===== src/rtl/darkroom_pkg.sv =====
// Shared definitions for the darkroom sensor link: word size, field layout
// of a lighthouse sensor word and small helpers used by both link ends.
package darkroom_pkg;

  localparam int WORD_BITS = 32;

  // Field positions inside a 32-bit sensor word
  localparam int LH_BIT    = 31;
  localparam int AXIS_BIT  = 30;
  localparam int VALID_BIT = 29;
  localparam int ID_MSB    = 28;
  localparam int ID_LSB    = 20;
  localparam int DUR_MSB   = 19;
  localparam int DUR_LSB   = 0;

  localparam int ID_BITS  = ID_MSB - ID_LSB + 1;
  localparam int DUR_BITS = DUR_MSB - DUR_LSB + 1;

  // Packed view of a sensor word; member order matches the bit layout above
  typedef struct packed {
    logic                lighthouse;
    logic                axis;
    logic                valid;
    logic [ID_BITS-1:0]  sensor_id;
    logic [DUR_BITS-1:0] duration;
  } sensor_word_t;

  // Reinterpret a raw word as its decoded fields
  function automatic sensor_word_t decode_word(input logic [WORD_BITS-1:0] raw);
    return sensor_word_t'(raw);
  endfunction

  // 16-bit increment that sticks at all-ones
  function automatic logic [15:0] sat_inc16(input logic [15:0] value);
    return (value == 16'hFFFF) ? value : value + 16'd1;
  endfunction

endpackage


===== src/rtl/darkroom_rx_fifo.sv =====
// Synchronous FIFO for received sensor words. The head entry is read straight
// from the storage registers; a push into a full FIFO is accepted only when a
// pop happens in the same cycle.
module darkroom_rx_fifo
#(
  parameter int WIDTH = 32,
  parameter int DEPTH = 16
) (
  input  logic                     clk,
  input  logic                     reset,
  input  logic                     push,
  input  logic [WIDTH-1:0]         push_data,
  input  logic                     pop,
  output logic [WIDTH-1:0]         head_data,
  output logic [$clog2(DEPTH):0]   level,
  output logic                     full,
  output logic                     empty
);

  localparam int AW = $clog2(DEPTH);

  logic [WIDTH-1:0] mem [DEPTH];
  logic [AW-1:0]    wr_ptr;
  logic [AW-1:0]    rd_ptr;
  logic [AW:0]      count;
  logic             wr_en;
  logic             rd_en;

  assign full  = (count == (AW+1)'(DEPTH));
  assign empty = (count == '0);

  // A pop frees the head slot this cycle, so a push into a full FIFO can land
  assign wr_en = push & (~full | pop);
  assign rd_en = pop & ~empty;

  // Storage write
  // NOTE: the storage array has no reset; only pointers and count are reset,
  // and the head output is forced to zero while empty, so stale contents are
  // never visible.
  always_ff @(posedge clk) begin
    if (wr_en) begin
      mem[wr_ptr] <= push_data;
    end
  end

  // Pointers and occupancy count
  // NOTE: sequential state uses non-blocking assignments so every flop samples
  // the pre-edge values regardless of statement order.
  always_ff @(posedge clk) begin
    if (reset) begin
      wr_ptr <= '0;
      rd_ptr <= '0;
      count  <= '0;
    end else begin
      if (wr_en) begin
        wr_ptr <= wr_ptr + AW'(1);
      end
      if (rd_en) begin
        rd_ptr <= rd_ptr + AW'(1);
      end
      case ({wr_en, rd_en})
        2'b10:   count <= count + (AW+1)'(1);
        2'b01:   count <= count - (AW+1)'(1);
        default: count <= count;
      endcase
    end
  end

  assign head_data = empty ? '0 : mem[rd_ptr];
  assign level     = count;

endmodule


===== src/rtl/darkroom_spi_receiver.sv =====
// SPI mode-0 slave deserializer for the darkroom sensor link. Oversamples
// sck/ss_n/mosi, assembles 32-bit words MSB first, buffers them in a FIFO and
// presents the head word with its decoded fields on a valid/ready stream.
module darkroom_spi_receiver
  import darkroom_pkg::*;
#(
  parameter int WORD_BITS   = 32,
  parameter int FIFO_DEPTH  = 16,
  parameter int SYNC_STAGES = 2
) (
  input  logic                          clk,
  input  logic                          reset,
  input  logic                          sck_i,
  input  logic                          ss_n_i,
  input  logic                          mosi_i,
  output logic                          out_valid,
  input  logic                          out_ready,
  output logic [WORD_BITS-1:0]          word_o,
  output logic                          lighthouse_o,
  output logic                          axis_o,
  output logic                          valid_o,
  output logic [8:0]                    sensor_id_o,
  output logic [19:0]                   duration_o,
  output logic [$clog2(FIFO_DEPTH):0]   fifo_level,
  output logic [15:0]                   overflow_cnt,
  output logic [15:0]                   partial_cnt,
  output logic                          busy
);

  localparam int CNT_W = $clog2(WORD_BITS);

  localparam logic [1:0] ST_ARMED     = 2'd0;
  localparam logic [1:0] ST_SHIFT     = 2'd1;
  localparam logic [1:0] ST_WAIT_IDLE = 2'd2;

  // Synchronizer chains and edge history
  logic [SYNC_STAGES-1:0] sck_sync;
  logic [SYNC_STAGES-1:0] ss_n_sync;
  logic [SYNC_STAGES-1:0] mosi_sync;
  logic                   sck_hist;
  logic                   ss_n_hist;

  logic sck_s;
  logic ss_n_s;
  logic mosi_s;
  logic sck_rise;
  logic ss_n_fall;
  logic ss_n_rise;

  // Receiver state
  logic [1:0]           state;
  logic                 post_reset;
  logic [CNT_W-1:0]     bit_cnt;
  logic [CNT_W-1:0]     bit_cnt_next;
  logic                 word_done;
  logic [WORD_BITS-1:0] shift_reg;
  logic                 push_pending;

  // FIFO interface
  logic                            pop;
  logic                            drop;
  logic                            fifo_full;
  logic                            fifo_empty;
  logic [WORD_BITS-1:0]            head_word;
  sensor_word_t                    head_fields;

  // Synchronize the SPI pins; left unreset so the true pin level is already
  // settled when reset releases and no false edge is reported
  always_ff @(posedge clk) begin
    sck_sync  <= {sck_sync[SYNC_STAGES-2:0], sck_i};
    ss_n_sync <= {ss_n_sync[SYNC_STAGES-2:0], ss_n_i};
    mosi_sync <= {mosi_sync[SYNC_STAGES-2:0], mosi_i};
    sck_hist  <= sck_sync[SYNC_STAGES-1];
    ss_n_hist <= ss_n_sync[SYNC_STAGES-1];
  end

  assign sck_s     = sck_sync[SYNC_STAGES-1];
  assign ss_n_s    = ss_n_sync[SYNC_STAGES-1];
  assign mosi_s    = mosi_sync[SYNC_STAGES-1];
  assign sck_rise  = sck_s & ~sck_hist;
  assign ss_n_fall = ~ss_n_s & ss_n_hist;
  assign ss_n_rise = ss_n_s & ~ss_n_hist;

  // Bit counter advance for the current sck edge, flagging word completion
  // NOTE: every signal driven here gets a default first so no path leaves it
  // unassigned and no latch is inferred.
  always_comb begin
    bit_cnt_next = bit_cnt;
    word_done    = 1'b0;
    if (sck_rise) begin
      if (bit_cnt == CNT_W'(WORD_BITS - 1)) begin
        bit_cnt_next = '0;
        word_done    = 1'b1;
      end else begin
        bit_cnt_next = bit_cnt + CNT_W'(1);
      end
    end
  end

  // Frame FSM: shift register, bit counter, push request and partial count
  always_ff @(posedge clk) begin
    if (reset) begin
      state        <= ST_ARMED;
      post_reset   <= 1'b1;
      bit_cnt      <= '0;
      shift_reg    <= '0;
      push_pending <= 1'b0;
      partial_cnt  <= '0;
    end else begin
      post_reset   <= 1'b0;
      push_pending <= 1'b0;
      case (state)
        ST_ARMED: begin
          // Coming out of reset inside a frame: wait for it to end rather
          // than start assembling from a misaligned bit
          if (post_reset && !ss_n_s && !ss_n_fall) begin
            state <= ST_WAIT_IDLE;
          end else if (ss_n_fall) begin
            state     <= ST_SHIFT;
            bit_cnt   <= '0;
            shift_reg <= '0;
          end
        end
        ST_SHIFT: begin
          if (sck_rise) begin
            shift_reg    <= {shift_reg[WORD_BITS-2:0], mosi_s};
            bit_cnt      <= bit_cnt_next;
            push_pending <= word_done;
          end
          // A coincident sck edge is already folded into bit_cnt_next
          if (ss_n_rise) begin
            state <= ST_ARMED;
            if (bit_cnt_next != '0) begin
              partial_cnt <= sat_inc16(partial_cnt);
            end
          end
        end
        ST_WAIT_IDLE: begin
          if (ss_n_s) begin
            state <= ST_ARMED;
          end
        end
        default: begin
          state <= ST_ARMED;
        end
      endcase
    end
  end

  assign busy = (state == ST_SHIFT);

  // A completed word is pushed the cycle after its last bit; the shift
  // register cannot change again before then because sck is at most clk/8
  assign pop  = out_valid & out_ready;
  assign drop = push_pending & fifo_full & ~pop;

  // Count words lost to a full FIFO
  always_ff @(posedge clk) begin
    if (reset) begin
      overflow_cnt <= '0;
    end else if (drop) begin
      overflow_cnt <= sat_inc16(overflow_cnt);
    end
  end

  darkroom_rx_fifo #(
    .WIDTH (WORD_BITS),
    .DEPTH (FIFO_DEPTH)
  ) u_fifo (
    .clk       (clk),
    .reset     (reset),
    .push      (push_pending),
    .push_data (shift_reg),
    .pop       (pop),
    .head_data (head_word),
    .level     (fifo_level),
    .full      (fifo_full),
    .empty     (fifo_empty)
  );

  assign out_valid   = ~fifo_empty;
  assign word_o      = head_word;
  assign head_fields = decode_word(head_word);

  assign lighthouse_o = head_fields.lighthouse;
  assign axis_o       = head_fields.axis;
  assign valid_o      = head_fields.valid;
  assign sensor_id_o  = head_fields.sensor_id;
  assign duration_o   = head_fields.duration;

endmodule


===== config.mk =====
export PLATFORM = asap7
export DESIGN_NAME = darkroom_spi_receiver
export DESIGN_NICKNAME = d
export VERILOG_FILES = /design/src/rtl/darkroom_pkg.sv /design/src/rtl/darkroom_rx_fifo.sv /design/src/rtl/darkroom_spi_receiver.sv
export SDC_FILE = /design/constraint.sdc
export NUM_CORES = 1
export LEC_CHECK = 0
export BUFFER_PORTS_ARGS = -buffer_cell BUFx2_ASAP7_75t_R
export CAP_MARGIN = 20
export CORE_UTILIZATION = 42
export CORNER = BC
export DETAILED_ROUTE_END_ITERATION = 16
export GPL_TIMING_DRIVEN = 0
export PLACE_DENSITY_LB_ADDON = 0.25
export SLEW_MARGIN = 30
export SYNTH_ARGS = -nofsm -noshare
export SYNTH_HDL_FRONTEND = slang
export SYNTH_SLANG_ARGS = --single-unit

===== constraint.sdc =====
# times in ps, capacitances in fF
create_clock -name clk -period 330 [get_ports clk]
set_clock_uncertainty 5 [all_clocks]
set_input_delay 49.5 -clock clk [delete_from_list [all_inputs] [get_ports clk]]
set_output_delay 49.5 -clock clk [all_outputs]
set_load 1 [all_outputs]

==> results.cfg, run 1 <==
[synth]
yosysWarnings = 1
synth_ff_type = DFFHQNx1
synth_cell_types = 40
synth-seq-area-share_pct = 42.49
synth-adder-area-share_pct = 0.1289
async_flop_share_pct = 0
synth-compound-area-share_pct = 26.53
synth_top_area_share_pct = 42.49
synth_area_leaders = DFFHQNx1 (42%), AOI21x1 (9.9%), NAND2x1 (9.2%), OA211x2 (7.6%), AND2x2 (5.5%)
syn_area_um2 = 418.7
synth_top_area_cell = DFFHQNx1
synth_comb_area_leader = compound AO/OA/AOI/OAI gates
syn-instance-count = 3216
avgSynthCellArea_um2 = 0.1302
synthXorXnorAreaFrac_pct = 0.2682
yosys.area_share.simple_pct = 20.84
syn-num-nets = 3224
ys_ff_latch = 610

[clock_tree]
cts_tree = done
clk_latency_ps = 72
cts_buffers = 34
postCtsSetupRepairBufs = 0
cts_max_path_buffers = 3
htree_num_levels = 2
numClockSinks = 610
cts.clk_slew.worst_paths_ps = 14
cts-root-buf = BUFx8

[floorplan]
dieHeight_um = 33.57
die_area_mm2 = 0.001127
pin_count = 109
rows = 116
dieWidth_um = 33.57
start_util_pct = 42.39
core_area_um2 = 987.7

[global_route]
grt_util_all_layers_pct = 10.86
grt_pass1_wl_mm = 15.12
grt_max_degree = 26
first_global_vias = 25280
grt_overflow_total = 0

[final_layout]
drive_gt1_share_pct = 40.49
largest_reg_flops = 512
antenna_cells = 0
final_cell_area_um2 = 453.9
layout_commonest_cell = DFFHQNx1
layout_common_cells = DFFHQNx1 (610), NAND2x1 (439), AOI21x1 (357)
area_growth_pct = 8.421
nets = 3381
fin_cells = 3689

[sta]
finalHoldViolCount = 0
fin_hold_ws_ps = 6.938
layout_setup_ws_ps = -16.59
fmax_mhz = 2885
period_share_pct = 105.0
fin_crit_ps = 346.6
fin_tns_setup_ps = -459.7
tightest_slew_ps = 91.77
finalSetupViolCount = 53
rsz0062_at_grt = true
slew_viol_final = 0
relSlewSlack_pct = 71.32

[detailed_routing]
drt_iter0_markers = 799
route.m4.wl_mm = 1.017
routed_via_density = 7.810
wl_per_cell_um = 2.824
drcViolationCount = 0
num_vias = 28810
ant_nets = 0
dr.pass1.iters = 4
wl_m2_mm = 4.331
totalWireLength_mm = 10.42
dr_wl_m3_mm = 4.870

[setup_path]
worstRegToRegCells = 9
slowest_delay_ps = 39
cpLargestDelayFamily = buffers and inverters
end_kind = output pin
cp.depth = 9
cp_num_buf_inv = 5
path_cells = BUFx6f > BUFx12f > BUFx6f > NAND2x1 > OA211x2 > OA33x2 > AND3x1 > BUFx2 > BUFx2
cp.arrival_ps = 292
slowest_stage = DFFHQNx1
cp.required_ps = 276
startpoint_type = flop
crit_type = reg2out
timing.critical_path.fanout_max = 10

[placement]
place_hpwl_mm = 7.877
placed_cells = 3615
io_buffers = 108
placed_area_um2 = 435.0
routabilityCongestion = 0.5970

[worst_hold_path]
hold_depth = 4
hp-class = in2reg

[power_and_ir_drop]
leakagePower_uw = 0.3423
vdd_drop_max_mv = 5.233
p_per_area_mw_per_mm2 = 16300

[flow_run]
max_cap_violations = 0

[run_status]
violations = negative setup slack
status = finished, violations left
==> worst paths after layout <==
path                                 from                            to  slack (ps)
max                                  flop                    word_o[23]         -17
min                                 sck_i           sck_sync[0]$_DFF_P_           7
max reg2reg  u_fifo.level[3]$_SDFFE_PP0P_  u_fifo.level[3]$_SDFFE_PP0P_          58
min reg2reg          mosi_sync[0]$_DFF_P_          mosi_sync[1]$_DFF_P_          21
==> repair_timing <==
| item | 4_1_cts | 5_1_grt |
|---|---|---|
| hold endpoints to repair | 4 | 0 |
| gates resized for setup | 130 | 12 |
| endpoints found under the setup margin | 64 | 64 |
| hold buffers | 12 | 0 |
| gates cloned | 1 | 0 |
| pin swaps | 0 | 0 |
==> synth_stat cells (12+ instances only) <==
cell	instances
OA33x2	64
OA22x2	32
NOR2x1	46
OR3x1	20
BUFx2	288
AND3x1	144
OA21x2	180
INVx1	322
NAND2x1	440
AND4x1	12
AND2x2	261
OR4x1	18
OA211x2	271
AO21x1	29
BUFx3	46
DFFHQNx1	610
AOI21x1	357
==> cells by family after synthesis <==
logic type,count (synthesis)
and+or+nand+nor,975
AOI/OAI and AO/OA,953
xor gates and xnor gates,7
buffers and inverters,668
DFF,610
adders and majority gates,3
==> stage by stage <==
step | power [µW] | setup WS (ps) | util [%]
6_report | 7399 | -16.59 | 45.96
5_1_grt | 7560 | -24.93 | 45.96
3_5_place_dp | 5218 | 8.308 | 44.04
3_3_place_gp | 5218 | 7.224 | 44.04
2_1_floorplan | 4534 | 71.65 | -
4_1_cts | 7407 | -20.02 | 45.93
==> layout make-up <==
cell class                      count  area, µm²
Clock inverter                      8     0.8748
Fill cell                        4995      533.8
Timing Repair Buffer              121      8.865
Multi-Input combinational cell   1938      200.1
Clock buffer                       53      13.53
Buffer                            345      29.95
Inverter                          323      14.19
Tap cell                          291      8.486
Sequential cell                   610      177.9
==> worst min-delay path, cell delays in order <==
cell   delay (ps)
BUFx2          10
BUFx2          12
BUFx2          12
BUFx2          12
==> per-layer routing <==
layer | share of wire [%] | global-route usage, % | vias up
M1 | - | - | 11040
M2 | 42 | 27.17 | 16070
M3 | 47 | 21.43 | 1536
M4 | 9.8 | 2.882 | 159
M5 | 1.9 | 1.443 | 2
M6 | 0 | 0 | 0
M7 | 0 | 0 | -
==> power by group <==
| group | total, µW | switching [µW] | internal (µW) |
|---|---|---|---|
| logic | 2380 | 1090 | 1300 |
| registers | 2840 | 26.5 | 2810 |
| clock network | 2170 | 1020 | 1150 |
No activity file was read; power rests on OpenSTA's default activity.
==> inputs of run 2 (changes only) <==
- ABC_AREA: not set -> 1
==> run 2 against run 1 <==
Against the previous run:
- the run still ends with negative setup slack unresolved
- hold slack barely moved
- cell count fell by 0.79%
- clock power rose by 4%
- synthesized cell count fell by 1.0%
- power rose by 9.7%
- die area fell by 0.48%
- area after synthesis fell by 0.51%
- non-clock buffer count fell by 46
- critical endpoint is now word_o[22]
==> results.cfg, run 2 <==
[run_status]
status = finished, violations left
violations = negative setup slack

[placement]
place_hpwl_mm = 8.134
placed_cells = 3582
place_ws_ps = 18.65
placed_area_um2 = 432.9
routabilityCongestion = 0.6101
io_buffers = 108

[sta]
fin_tns_setup_ps = -1272
fin_crit_ps = 361.9
period_share_pct = 109.7
relSlewSlack_pct = 76.33
layout_setup_ws_ps = -31.92
finalHoldViolCount = 0
slew_viol_final = 0
tightest_slew_ps = 75.74
finalSetupViolCount = 64
fmax_mhz = 2763
rsz0062_at_grt = true

[global_route]
grt_overflow_total = 0
first_global_vias = 25100
grt_pass1_wl_mm = 16.28
grt_util_all_layers_pct = 12.17
grt_max_degree = 26

[final_layout]
area_growth_pct = 9.294
final_cell_area_um2 = 455.2
layout_common_cells = NAND2x1 (645), DFFHQNx1 (609), AO21x1 (560)
largest_reg_flops = 512
antenna_cells = 0
nets = 3353
fin_cells = 3660
layout_commonest_cell = NAND2x1
drive_gt1_share_pct = 35.11

[clock_tree]
cts_tree = done
clk_latency_ps = 74
cts_max_path_buffers = 3
cts_buffers = 34
cts-root-buf = BUFx8
htree_num_levels = 2
cts.clk_slew.worst_paths_ps = 15
numClockSinks = 610

[synth]
synth_top_area_share_pct = 42.71
synth_top_cells_by_count = NAND2x1 (645), DFFHQNx1 (610), AO21x1 (560)
yosysWarnings = 1
syn_area_um2 = 416.5
syn-instance-count = 3183
synth_ff_type = DFFHQNx1
async_flop_share_pct = 0
synth_top_area_cell = DFFHQNx1
synth_area_leaders = DFFHQNx1 (43%), NAND2x1 (14%), OA21x2 (13%), AO21x1 (12%), BUFx2 (3.9%)
synth_cell_types = 35
yosysMostFrequentCell = NAND2x1
avgSynthCellArea_um2 = 0.1309
synth-seq-area-share_pct = 42.71
syn-num-nets = 3191
ys_ff_latch = 610

[setup_path]
crit_type = reg2out
cpLargestDelayFamily = buffers and inverters
cp_num_buf_inv = 5
slowest_stage = DFFHQNx2
cp.required_ps = 276
timing.critical_path.fanout_max = 10
path_cells = INVx4 > BUFx12f > BUFx12f > AO21x1 > AO21x1 > NAND2x1 > OA21x2 > OAI21x1 > AOI21x1 > BUFx3 > BUFx2
startpoint_type = flop
cp.arrival_ps = 307
slowest_delay_ps = 55
end_kind = output pin

[floorplan]
dieHeight_um = 33.49
pin_count = 109
rows = 116
start_util_pct = 42.31
core_area_um2 = 984.3
die_area_mm2 = 0.001122
dieWidth_um = 33.49

[power_and_ir_drop]
switching_share_pct = 32.22
leakagePower_uw = 0.3435
p_comb_share_pct = 37.4
seq_power_share_pct = 34.8
vdd_drop_max_mv = 9.756
pwr-share-clk_pct = 27.8
netSwitchingPower_uw = 2614
internal_power_uw = 5499
p_per_area_mw_per_mm2 = 17820

[detailed_routing]
routed_via_density = 8.108
drcViolationCount = 0
totalWireLength_mm = 11.70
dr.pass1.iters = 4
ant_nets = 0
wl_per_cell_um = 3.195
drt_iter0_markers = 423
num_vias = 29680

[flow_run]
max_cap_violations = 0

[worst_hold_path]
hp-class = in2reg
## run 2: final timing paths
path	end	startpoint	cells after the start	slack (ps)
max reg2reg	u_fifo.level[3]$_SDFFE_PP0P_	u_fifo.level[3]$_SDFFE_PP0P_	11	47
max	word_o[22]	flop	11	-32
min	mosi_sync[0]$_DFF_P_	mosi_i	4	7
min reg2reg	ss_n_sync[1]$_DFF_P_	ss_n_sync[0]$_DFF_P_	1	24
## run 2: layer usage
metal  share of wire (%)  GRT usage [%]  up-vias  wire length, µm
M6                     0              0        0                0
M1                     -              -    10880                -
M5                   1.9          1.723        0              225
M3                    48          24.60     1794             5590
M2                    40          29.87    16830             4707
M7                     0              0        -                0
M4                    10          2.984      174             1171
## run 2: power by group through the flow
stage | registers [µW] | logic [µW] | clock network, µW
detailed placement | 2920 | 2590 | 0
CTS | 2830 | 2840 | 2260
finish | 2820 | 3030 | 2260
global placement | 2920 | 2590 | 0
floorplan | 2920 | 1680 | 0
global route | 2820 | 3120 | 2330
## run 2: cells by family (layout without fill, tap and decap cells)
kind of cell	Yosys count	in the layout	share of synthesized area, %
fa+ha+maj	2	2	0.09802
simple gates	835	835	18.32
compound gates	1309	1309	30.94
xor+xnor	25	25	0.9626
buf+inv	402	588	6.973
flops	610	610	42.71
## run 2: worst register-to-register path, stage delays in order (launching register included)
cell      delay, ps
DFFHQNx1         51
AND4x1           37
AOI21x1          22
NAND2x1          18
INVx1            18
FAx1             28
INVx1            14
FAx1             20
XOR2x2           30
NAND2x1           8
AND2x2           18
NOR2x1            7
## run 2: timing repair
item | 4_1_cts | 5_1_grt
endpoints found under the setup margin | 64 | 64
hold buffers | 13 | 0
endpoints found under the hold margin | 6 | 0
cloned | 5 | 0
gates resized for setup | 179 | 77
setup buffers | 0 | 0
pin swaps | 15 | 31
## run 2: area by class of cell
class | instances | area, µm²
multi-input cells | 2171 | 209.6
flip-flops and latches | 610 | 177.9
repair buffers | 126 | 10.37
inverters | 108 | 4.870
fillers | 4986 | 529.1
clock inverters | 10 | 1.064
plain buffers | 294 | 29.00
clock buffers | 50 | 13.95
well taps | 291 | 8.486
## run 2: through the flow
step	total power [µW]	util [%]	hold WS, ps
after global placement	5512	43.98	23.72
after CTS	7925	46.08	1.152
final	8113	46.25	6.894
after floorplan	4596	-	23.16
after detailed placement	5518	43.98	23.84
after global routing	8267	46.25	1.083
